==> src/rtl/alu_result_serializer.sv <==
// alu_result_serializer
// Captures one ALU result word plus its {N,Z,C,V} flags through a valid/ready
// handshake and shifts the frame out LSB first on a serial valid/ready link:
// data bits, then flag bits, then an optional even-parity bit.
// Optional feature macro: SERIALIZER_PARITY_EN (adds the PARITY state and
// the trailing parity bit).
module alu_result_serializer #(
    parameter int WIDTH = 8
) (
    input  logic             clk,
    input  logic             rst,
    input  logic             in_valid,
    output logic             in_ready,
    input  logic [WIDTH-1:0] in_data,
    input  logic [3:0]       in_flags,
    output logic             ser_out,
    output logic             ser_valid,
    input  logic             ser_ready,
    output logic             ser_last,
    output logic             busy
);

    localparam int FW = WIDTH + 4;
    localparam int CW = $clog2(WIDTH + 5);

    // The counter runs across the whole frame, so phase boundaries are
    // absolute bit indices.
    localparam logic [CW-1:0] LAST_DATA = CW'(WIDTH - 1);
    localparam logic [CW-1:0] LAST_FLAG = CW'(WIDTH + 3);

`ifdef SERIALIZER_PARITY_EN
    typedef enum logic [1:0] {IDLE, DATA, FLAGS, PARITY} state_t;
`else
    typedef enum logic [1:0] {IDLE, DATA, FLAGS} state_t;
`endif

    state_t          state;
    state_t          state_nxt;
    logic [FW-1:0]   shift_reg;
    logic [CW-1:0]   cnt;
    logic            xfer;
    logic            load;
`ifdef SERIALIZER_PARITY_EN
    logic            parity;
`endif

    assign load = (state == IDLE) && in_valid;
    assign xfer = ser_valid && ser_ready;

    // State register
    always_ff @(posedge clk) begin
        if (rst) begin
            state <= IDLE;
        end else begin
            state <= state_nxt;
        end
    end

    // Next-state decode
    always_comb begin
        state_nxt = state;
        case (state)
            IDLE: begin
                if (in_valid) begin
                    state_nxt = DATA;
                end
            end
            DATA: begin
                if (xfer && (cnt == LAST_DATA)) begin
                    state_nxt = FLAGS;
                end
            end
            FLAGS: begin
                if (xfer && (cnt == LAST_FLAG)) begin
`ifdef SERIALIZER_PARITY_EN
                    state_nxt = PARITY;
`else
                    state_nxt = IDLE;
`endif
                end
            end
`ifdef SERIALIZER_PARITY_EN
            PARITY: begin
                if (xfer) begin
                    state_nxt = IDLE;
                end
            end
`endif
            default: state_nxt = IDLE;
        endcase
    end

    // Frame capture, shifting and bit counting
    always_ff @(posedge clk) begin
        if (rst) begin
            shift_reg <= '0;
            cnt       <= '0;
`ifdef SERIALIZER_PARITY_EN
            parity    <= 1'b0;
`endif
        end else if (load) begin
            shift_reg <= {in_flags, in_data};
            cnt       <= '0;
`ifdef SERIALIZER_PARITY_EN
            parity    <= ^{in_flags, in_data};
`endif
        end else if (xfer && ((state == DATA) || (state == FLAGS))) begin
            shift_reg <= {1'b0, shift_reg[FW-1:1]};
            cnt       <= cnt + CW'(1);
        end
    end

    // Output decode from registered state and datapath only
    always_comb begin
        in_ready  = 1'b0;
        busy      = 1'b1;
        ser_valid = 1'b0;
        ser_out   = 1'b0;
        ser_last  = 1'b0;
        case (state)
            IDLE: begin
                in_ready = 1'b1;
                busy     = 1'b0;
            end
            DATA: begin
                ser_valid = 1'b1;
                ser_out   = shift_reg[0];
            end
            FLAGS: begin
                ser_valid = 1'b1;
                ser_out   = shift_reg[0];
`ifndef SERIALIZER_PARITY_EN
                ser_last  = (cnt == LAST_FLAG);
`endif
            end
`ifdef SERIALIZER_PARITY_EN
            PARITY: begin
                ser_valid = 1'b1;
                ser_out   = parity;
                ser_last  = 1'b1;
            end
`endif
            default: begin
                in_ready = 1'b0;
                busy     = 1'b1;
            end
        endcase
    end

endmodule

==> config.mk <==
export PLATFORM = asap7
export DESIGN_NAME = alu_result_serializer
export DESIGN_NICKNAME = d
export VERILOG_FILES = /design/src/rtl/alu_result_serializer.sv
export SDC_FILE = /design/constraint.sdc
export NUM_CORES = 1
export LEC_CHECK = 0
export ABC_AREA = 1
export BUFFER_PORTS_ARGS = -buffer_cell BUFx2_ASAP7_75t_R
export CORE_MARGIN = 1
export CORE_UTILIZATION = 51
export CORNER = WC
export CTS_BUF_LIST = BUFx8_ASAP7_75t_R BUFx16f_ASAP7_75t_R
export DETAILED_ROUTE_END_ITERATION = 7
export PLACE_DENSITY = 0.77
export SLEW_MARGIN = 10
export SYNTH_ARGS = -nofsm -noshare
export SYNTH_HDL_FRONTEND = slang
export SYNTH_SLANG_ARGS = --single-unit
==> constraint.sdc <==
# times in ps, capacitances in fF
create_clock -name clk -period 320 [get_ports clk]
set_input_delay 16 -clock clk [delete_from_list [all_inputs] [get_ports clk]]
set_output_delay 16 -clock clk [all_outputs]
set_load 10 [all_outputs]
# After elaboration in Yosys (flattened, before gate mapping)
# Index checks and enable logic that the tools add are counted.
[word_totals]
inputBits = 16
regBits = 18
word_cells = 33
[classes]
addsub = 1
n_mux = 11
n_eq_ne = 7
reduce_logical = 11
[op_table]
columns = ["cell", "n"]
rows = [
  ["$mux 12", 2],
  ["$mux 2", 3],
  ["$ne 2x2->1 const B", 3],
  ["$pmux 2 s3", 1],
  ["$logic_and 1x1->1", 5],
  ["$mux 1", 5],
  ["$add 4x1->4 const B", 1],
  ["$eq 4x3->1 const B", 1],
  ["$eq 4x4->1 const B", 1],
  ["$reduce_or 2->1", 2],
  ["$reduce_and 3->1", 1],
  ["$eq 2x1->1 const B", 1],
  ["$eq 2x2->1 const B", 1],
  ["$logic_not 2->1", 1],
  ["$reduce_bool 2->1", 1],
  ["$logic_or 1x1->1", 1],
]

# Logic depth before layout (Yosys ltp)
# Gate-level depths: netlist of run 1.
[depth]
word_depth = 7
mapped_depth = 7

# Worst setup path after synthesis of run 1
# No wires, ideal clock.
[synth_timing]
path_kind = "register to register"
from = "register state[1]"
to = "register shift_reg[2]"
arrival_time_ps = 324.2
path_stages_with_launch = 8
synth_period_minus_slack_ps = 354.2
n_path_buf = 2
setup_ps = 30.0
required_ps = 290.0
slack_ps = -34.2
path_cell_list = "DFFHQNx1 BUFx6f NAND2x2 INVx1 BUFx6f AOI21x1 AOI21x1 AOI21x1"
[synth_via]
elab_chain_cells = 6
elab_cells_between_ends = 11
classes_between = "eq/ne (2); mux (2); reduce/logical (7)"
[synth_lines]
columns = ["element", "line_no", "rtl"]
rows = [
  ["from (decl)", "37", "state_t state;"],
  ["from (signal assigned)", "55", "state <= state_nxt;"],
  ["$eq 2x1->1 / $eq 2x2->1 (equally long branches)", "107, 120", ""],
  ["$reduce_or 2->1 (no line)", "-", ""],
  ["$mux 1", "120", "case (state)"],
  ["$logic_and 1x1->1", "48", "assign xfer = ser_valid && ser_ready;"],
  ["$logic_and 1x1->1", "107", "end else if (xfer && ((state == DATA) || (state == FLAGS))) begin"],
  ["$reduce_bool 2->1 (no line)", "-", ""],
  ["to (signal assigned)", "102", "shift_reg <= {in_flags, in_data};"],
  ["to (signal assigned)", "108", "shift_reg <= {1'b0, shift_reg[FW-1:1]};"],
  ["to (decl)", "39", "logic [FW-1:0] shift_reg;"],
]
# Several ways; a longest one is shown, not always the timed one.
# A chain may end at the register's enable or synchronous reset.

# Worst setup path in the final report of run 1
[layout_timing]
from = "register state[0]"
to = "output ser_last"
[layout_via]
elab_chain_cells = 2
[layout_lines]
columns = ["element", "line_no", "rtl"]
rows = [
  ["$eq 2x2->1", "120", ""],
  ["$mux 1", "120", ""],
  ["to (decl)", "19", "output logic ser_last,"],
]
# Every way passes these cells.

==> results of run 1 <==
==> final cells by class <==
type | instances | area [um2]
Multi-Input combinational cell | 94 | 11.0
Fill cell | 144 | 9.45
Sequential cell | 18 | 5.25
Timing Repair Buffer | 45 | 4.55
Inverter | 34 | 1.50
Tap cell | 42 | 1.22
Clock buffer | 4 | 0.700
==> kinds of logic (layout without fill, tap and decap cells) <==
family / Yosys count / count (layout)
xor gates and xnor gates: 5 / 5
and+or+nand+nor: 40 / 40
buffers and inverters: 44 / 83
DFF: 18 / 18
AOI/OAI and AO/OA: 49 / 49
==> cell usage after synthesis, types with 3 or more instances <==
cell type and number:
AOI21x1 39, INVx1 34, DFFHQNx1 18, NOR2x1 17
NAND2x1 16, OAI21x1 6, BUFx6f 5, AO21x1 4
XOR2x2 4, BUFx2 3, NAND2x2 3, NAND3x1 3
==> metal layers <==
layer  share of wire  vias to the layer above
M7                 0                        -
M6                 0                        0
M5             0.028                        0
M4             0.078                       13
M3              0.50                       63
M2              0.39                      686
M1                 -                      552
==> through the flow <==
step,instances,cell area [um2]
2_1_floorplan,156,18.2
3_3_place_gp,221,21.0
3_5_place_dp,221,21.0
4_1_cts,234,23.4
5_1_grt,237,24.2
6_report,237,24.2
==> cells in the final DEF, fill, tap and decap left out, types with 4 or more instances in the layout <==
| master | count |
|---|---|
| AOI21x1 | 39 |
| INVx1 | 33 |
| BUFx2 | 26 |
| DFFHQNx1 | 18 |
| NOR2x1 | 16 |
| NAND2x2 | 11 |
| BUFx6f | 11 |
| NAND2x1 | 8 |
| OAI21x1 | 6 |
| BUFx3 | 6 |
| XOR2x2 | 4 |
| AO21x1 | 4 |
| BUFx8 | 4 |
==> final timing paths <==
path,from,endpoint,slack (ps)
min reg2reg,shift_reg[2],shift_reg[2],108
max,state[0],ser_last,-6
max reg2reg,state[0],shift_reg[5],-3
min,in_data[3],shift_reg[3],10
==> power breakdown <==
group | leakage, nW | internal, mW | switching (mW)
Clock | 13.2 | 0.0331 | 0.0170
Combinational | 235 | 0.0192 | 0.0256
Sequential | 48.0 | 0.0562 | 0.00209
Total | 296 | 0.109 | 0.0447
==> timing repair <==
action / CTS / global route
pin swaps: 0 / 4
setup buffers: 5 / 3
endpoints found under the hold margin: 1 / 0
gates cloned: 3 / 0
endpoints found under the setup margin: 16 / 18
resized for setup: 26 / 13
hold buffers: 1 / 0
==> worst register-to-register path, stage delays in order (launching register included) <==
cell and delay, ps:
DFFHQNx1 87, BUFx3 44, NAND2x2 27, NOR2x2 23, AOI21x1 38, BUFx6f 46
NAND2x2 18, AOI21x1 17
==> metrics, run 1 <==
status complete, but fails checks; violated checks setup timing; Slew @ Worst Pin between 100 and 150 ps; first-pass GRT wire length roughly 560 um; #FFs+latches synth 18; GRT Util Overall 0.0649; synth top area cells DFFHQNx1 (29%), AOI21x1 (25%), INVx1 (8.2%); crit path buf inv count 3; synth unique cells 16; hpwl dp approximately 230 um; max reg flops 12; worst hold path depth 5; max-slew violation total from the final report 0; Clock Latency Late Sink 63 ps; path depth of the worst reg2reg path 7; First DRT Iteration DRCs 11; CTS tree done; CP Data Arrival Time slightly above 300 ps; die width ~8.0 um; Critical Path Most Common Cell BUFx3; Clk pin slew, worst setup/hold paths roughly 22 ps; CP required just over 300 ps; CTS H-tree lvls 1; Worst Hold Class in2reg; Slowest-stage cell, CP DFFHQNx1; Slew headroom 0.584; Yosys top cell area share 0.288; total power around 0.15 mW; simple-gate area share of the yosys netlist 0.217; M2 wire length around 130 um; M4 wire len 25 um; M2 usage 0.139; WL final between 300 and 400 um; PD cells approximately 6300 nW/um2; Post-Syn Area around 18 um2; Setup crit end kind primary output; post-route minimum period around 330 ps; nets@finish between 200 and 250; die height between 7 and 8 um; port buffer count 20; adder-cell area share of the yosys netlist 0; CP Launch Type flip-flop; Yosys top cell by area DFFHQNx1; crit-path cells BUFx3 -> NAND2x1 -> BUFx3 -> NOR2x1 -> BUFx6f; antenna-violating nets left 0; vias 1314; final routed DRC violation total 0; vias in the first global route roughly 1300; post-synthesis sequential area ratio 0.288; Fin. Hold Viols 0; antenna cells 0; main combinational cell family by area after synthesis compound AO/OA/AOI/OAI gates; Avg Cell Area, Syn about 0.12 um2; Crit Path Max Fanout 3; clock sink count 18; yosys warns 1; share of layout cells above drive strength 1 0.354; Min Hold Slack between 9 and 10 ps; Achievable Freq ~3100 MHz; area grow syn2layout 32.9%; clock skew 1.91 ps; final setup margin -6.04 ps; Initial Util 0.542; DR WL M3 161 um; max_cap viols 0; period utilization 1.02; # IOs 21; CP Class reg2out; main flop type after synthesis DFFHQNx1; grt total ovfl 0; die area 63.7 um2; Global Route M4 Usage 0.0247; Top delay family on crit path buffers and inverters; clk root buf BUFx8; final core occ 0.719; largest net degree at the start of global routing 15; pre-CTS WS -14.8 ps; GRT M3 Usage 0.132; Async S/R FF share, synth 0; post-synthesis compound-gate area fraction 0.307; busiest grt layer M2; xor/xnor share of the synthesized area 0.0440; DR vias/cell 5.54; leakage power about 300 nW; post-synthesis net count roughly 170; First-pass DRT Iterations 2; Setup TNS -29.5 ps; Post-Syn Instances between 150 and 200; Placer Congestion 0.494; Num CTS Buffers 3; Max stage delay on crit path roughly 87 ps; RSZ-0062 raised after global routing yes; num rows 21; # setup viols final 12; Crit. path cell count 5; clk buf depth 2; Peak supply drop between 2 and 2.5 mV; DR WL/cell about 1.4 um; Core Region between 30 and 40 um2
Power figures use the tool's default switching activity.
==> inputs of run 2 (changes only) <==
ABC_AREA = not set   (was 1)
CORE_UTILIZATION = 49   (was 51)
GPL_TIMING_DRIVEN = 0   (was not set)
PLACE_DENSITY = 0.76   (was 0.77)
==> run 2 against run 1 <==
Net effect:
- the flow still finishes with violations (setup timing)
- clock power hardly changed
- synthesized cell count down 32%
- utilization increased by 1.6 points
- critical path depth is 1 higher
- area after synthesis decreased by 23%
- clock skew shrank 0.078 ps
==> metrics, run 2 <==
status complete, but fails checks; violated checks setup timing; most frequent cells after synthesis NAND2x1 (24), DFFHQNx1 (18), AO32x1 (11); WL final around 270 um; clock sink count 18; #FFs+latches synth 18; GRT Util Overall 0.0612; Clk pin slew, worst setup/hold paths between 20 and 25 ps; RSZ-0062 raised after global routing yes; total power around 0.15 mW; Post-Syn Instances roughly 110; Max stage delay on crit path a little over 80 ps; period utilization 1.10; Yosys top cell by area DFFHQNx1; die height between 7 and 8 um; M4 wire len 14 um; Setup crit end kind flip-flop; DR WL/cell roughly 1.4 um; commonest non-fill, non-tap cell in the layout BUFx2; max-slew violation total from the final report 0; beginning of the critical path state[1]; die width 7.34 um; nets@finish 165; antenna-violating nets left 0; Filler Cells Inserted roughly 130; DR WL M3 around 150 um; share of layout cells above drive strength 1 0.520; final setup margin -33.1 ps; grt total ovfl 0; DR vias/cell 5.66; multi-input logic area around 7 um2; CTS H-tree lvls 1; largest net degree at the start of global routing 11; Placer Congestion approximately 0.47; area grow syn2layout 43.0%; hold_sp rst; Yosys top cell area share 0.376; Initial Util 0.515; leakage power roughly 280 nW; max_cap viols 0; vias in the first global route roughly 1100; Fin. Hold Viols 0; Slew @ Worst Pin between 80 and 90 ps; R2R Setup Slk -33 ps; CP Launch Type flip-flop; worst hold path depth 3; die area 53.9 um2; register area approximately 5.2 um2; Min Hold Slack just over 8 ps; Worst Hold Class in2reg; Top delay family on crit path simple AND/OR/NAND/NOR gates; First DRT Iteration DRCs 18; CP Data Arrival Time 399 ps; RR Startpoint state[1]; # setup viols final 17; pre-CTS WS -46.4 ps; num rows 19; hpwl dp between 150 and 200 um; Slowest-stage cell, CP DFFHQNx1; CP required 366 ps; CP Class reg2reg; clk buf depth 2; Num CTS Buffers 3; most common cell in the netlist NAND2x1; Avg Cell Area, Syn between 0.1 and 0.15 um2; first-pass GRT wire length 412 um; final core occ 0.736; synth unique cells 24; crit path buf inv count 2; CTS tree done; Achievable Freq about 2800 MHz; Critical Path Most Common Cell BUFx6f; synth top area cells DFFHQNx1 (38%), NAND2x1 (15%), AO32x1 (9.2%); clk root buf BUFx8; final routed DRC violation total 0; # IOs 21; yosys warns 1; clock skew 1.84 ps; PD cells around 7300 nW/um2; Hold Path End state[1]; commonest non-fill, non-tap cells in the layout BUFx2 (37), NAND2x1 (18), DFFHQNx1 (18); r2r endpoint cnt[2]; antenna cells 0; Slew headroom 0.746; Core Region around 27 um2; port buffer count 19; First-pass DRT Iterations 2; Clock Latency Late Sink roughly 63 ps; Crit Path Max Fanout 3; post-synthesis sequential area ratio 0.376; Peak supply drop 5.07 mV; max reg flops 12; main flop type after synthesis DFFHQNx1; Post-Syn Area between 10 and 15 um2; post-route minimum period roughly 350 ps; post-synthesis net count 122; Async S/R FF share, synth 0; path depth of the worst reg2reg path 6; M2 wire length around 93 um; vias approximately 1100; crit-path cells BUFx6f -> XNOR2x1 -> BUFx6f -> OR4x1 -> XNOR2x2 -> AND2x2
==> run 2: through the flow <==
step	instances	setup TNS, ps	cell area [um2]
after detailed placement	163	-544	16.5
final	186	-282	20.0
after floorplan	106	-667	14.0
after global routing	186	-472	20.0
after CTS	178	-192	18.4
after global placement	163	-522	16.5
==> run 2: final cells by class <==
cell class | instances | area share
plain buffers | 6 | 0.0445
clock buffers | 4 | 0.0350
multi-input cells | 64 | 0.358
repair buffers | 49 | 0.226
well taps | 38 | 0.0555
inverters | 7 | 0.0182
flip-flops and latches | 18 | 0.263
==> run 2: worst min-delay path: stages <==
cell,delay [ps]
BUFx2,19
BUFx4,40
AOI21x1,15
==> run 2: report_power, final <==
group	leakage (nW)	switching, mW	total (mW)	internal, mW
Clock	13.2	0.0173	0.0504	0.0331
Combinational	215	0.0162	0.0348	0.0184
Sequential	48.5	0.00342	0.0611	0.0577
==> run 2: cells by family (layout without fill, tap and decap cells) <==
kind of cell / after synthesis / after routing / share of synthesized area
buffers and inverters: 24 / 66 / 0.149
AND/OR/NAND/NOR: 45 / 45 / 0.302
flip-flops: 18 / 18 / 0.376
AO/OA/AOI/OAI: 15 / 15 / 0.125
XOR/XNOR: 4 / 4 / 0.0480
==> run 2: routing by layer <==
layer	vias to the layer above	GRT usage	share of wire
M1	429	-	-
M2	559	0.116	0.35
M3	45	0.133	0.55
M4	19	0.0233	0.053
M5	0	0.0247	0.045
M6	0	0	0
M7	-	0	0
==> run 2: worst max-delay path by stage <==
| stage | cells after the start | slack [ps] | end |
|---|---|---|---|
| 2_1_floorplan | 7 | -51 | shift_reg[3] |
| 3_3_place_gp | 7 | -44 | shift_reg[6] |
| 3_5_place_dp | 7 | -46 | shift_reg[8] |
| 4_1_cts | 6 | -29 | cnt[2] |
| 5_1_grt | 6 | -41 | cnt[2] |
| 6_report | 6 | -33 | cnt[2] |
==> run 2: timing repair <==
action / CTS / global route
gates resized for setup: 15 / 21
setup buffers: 7 / 6
gates cloned: 1 / 2
pin swaps: 8 / 9
hold endpoints to repair: 9 / 5
hold buffers: 9 / 5
setup endpoints to repair: 19 / 19
==> inputs of run 3 (changes only) <==
--- a/config.mk
+++ b/config.mk
@@ -14,4 +14,5 @@
 export GPL_TIMING_DRIVEN = 0
 export PLACE_DENSITY = 0.76
+export SETUP_SLACK_MARGIN = 5.0
 export SLEW_MARGIN = 10
 export SYNTH_ARGS = -nofsm -noshare
==> constraint.sdc (replaced) <==
# times in ps, capacitances in fF
create_clock -name clk -period 320 [get_ports clk]
set_input_delay 16 -clock clk [delete_from_list [all_inputs] [get_ports clk]]
set_output_delay 16 -clock clk [all_outputs]
set_load 2 [all_outputs]
==> run 3 against run 2 <==
Net effect:
- the run still ends with setup timing unresolved
- non-clock buffer count shrank 4
- final area down 5.2%
- first-iteration DRC count decreased by 28%
- combinational power fell by 20%
- final cell count is 2.2% lower
- largest power group unchanged
- clock-buffer cell count did not move
==> metrics, run 3 (synthesized netlist as in run 2, its figures left out) <==
final routed DRC violation total 0; DR WL/cell about 1.4 um; Clock Latency Late Sink around 63 ps; CTS H-tree lvls 1; vias in the first global route between 1000 and 1500; max reg flops 12; die width roughly 7.3 um; CP required ~380 ps; # setup viols final 13; vias 1000; share of layout cells above drive strength 1 0.493; status complete, but fails checks; Setup crit end kind flip-flop; commonest non-fill, non-tap cell in the layout BUFx2; final setup margin -20.8 ps; hold_sp rst; clock sink count 18; Achievable Freq 2930 MHz; post-route minimum period ~340 ps; area grow syn2layout 35.6%; RSZ-0062 raised after global routing yes; nets@finish 161; M2 usage 0.126; first-pass GRT wire length 417 um; max_cap viols 0; # IOs 21; Crit Path Max Fanout 4; Peak supply drop approximately 3.8 mV; antenna-violating nets left 0; Core Region about 27 um2; CP Class reg2reg; die height between 7 and 8 um; Slew @ Worst Pin 83.5 ps; GRT M3 Usage 0.127; fin cells roughly 180; Filler Cells Inserted roughly 140; RR Startpoint state[1]; largest net degree at the start of global routing 11; WL final 255 um; violated checks setup timing; Placer Congestion around 0.47; commonest non-fill, non-tap cells in the layout BUFx2 (36), NAND2x1 (18), DFFHQNx1 (18); busiest grt layer M3; Setup TNS -91.2 ps; CP Launch Type flip-flop; worst hold path depth 3; total power between 0.1 and 0.15 mW; max-slew violation total from the final report 0; CTS tree done; First-pass DRT Iterations 2; R2R Setup Slk -21 ps; r2r endpoint cnt[3]; die area roughly 54 um2; Hold Path End state[1]; Initial Util 0.515; Num CTS Buffers 3; clk buf depth 2; Slew headroom 0.739; CP Data Arrival Time ~400 ps; Post-Place Cells approximately 160; Fin. Hold Viols 0; GRT Util Overall 0.0610; clk root buf BUFx8; num rows 19; PD cells between 7000 and 8000 nW/um2; Clk pin slew, worst setup/hold paths ~21 ps; hpwl dp 165 um; Worst Hold Class in2reg; path depth of the worst reg2reg path 7; port buffer count 19; pre-CTS WS -45.0 ps; antenna cells 0; Global Route M4 Usage 0.0217; leakage power roughly 250 nW; period utilization 1.07; clock skew between 2 and 2.5 ps; DR vias/cell about 5.5; First DRT Iteration DRCs 13; grt total ovfl 0
## run 3: cell count changes in the layout (fill, tap and decap cells not counted)
cell,change
NOR2x2,-2
BUFx6f,-6
BUFx3,+4
NOR2x1,+2
BUFx2,-1
AND2x4,-1
AND2x2,+1
BUFx12f,-1
## run 3: per-stage QoR
| stage | util | instance area [um2] | hold WS, ps |
|---|---|---|---|
| global route | 0.698 | 18.9 | 5.89 |
| CTS | 0.678 | 18.4 | 4.24 |
| detailed placement | 0.607 | 16.5 | 51.0 |
| floorplan | - | 14.0 | 30.0 |
| global placement | 0.607 | 16.5 | 50.1 |
| finish | 0.698 | 18.9 | 4.82 |
## run 3: how the worst max path moves through the flow
| stage | start | to | cells after the start |
|---|---|---|---|
| 3_3_place_gp | state[0] | shift_reg[6] | 7 |
| 5_1_grt | state[1] | cnt[3] | 7 |
| 2_1_floorplan | state[0] | shift_reg[3] | 7 |
| 3_5_place_dp | state[0] | shift_reg[9] | 7 |
| 6_report | state[1] | cnt[3] | 7 |
| 4_1_cts | state[1] | shift_reg[7] | 8 |
## run 3: power by group
group / switching [mW] / internal, mW
Sequential: 0.00374 / 0.0577
Combinational: 0.0120 / 0.0154
Clock: 0.0170 / 0.0331
Total: 0.0328 / 0.106
## run 3: per-layer routing
metal | up-vias | wire length (um) | part of all wire
M1 | 420 | - | -
M2 | 519 | 92 | 0.36
M3 | 44 | 136 | 0.53
M4 | 17 | 12 | 0.047
M5 | 0 | 14 | 0.055
M6 | 0 | 0 | 0
M7 | - | 0 | 0
## run 3: area by class of cell
class,count,area (um2),area share
flip-flops and latches,18,5.25,0.277
inverters,7,0.365,0.0192
clock buffers,4,0.700,0.0370
well taps,38,1.11,0.0585
repair buffers,44,3.65,0.192
multi-input cells,64,6.98,0.369
plain buffers,7,0.889,0.0470
## run 3: repair_timing
item                                   in CTS  in global routing
hold buffers                                3                 10
setup endpoints to repair                  17                 19
resized for setup                           5                 15
endpoints found under the hold margin       3                 10
cloned                                      1                  1
pin swaps                                   2                 13
setup buffers                              10                  1
## run 3: worst max-delay path: stages (launching register included)
cell      delay, ps
DFFHQNx1         80
BUFx6f           35
XNOR2x1          41
INVx4            23
BUFx6f           27
AND4x1           46
XNOR2x2          54
AND2x2           29
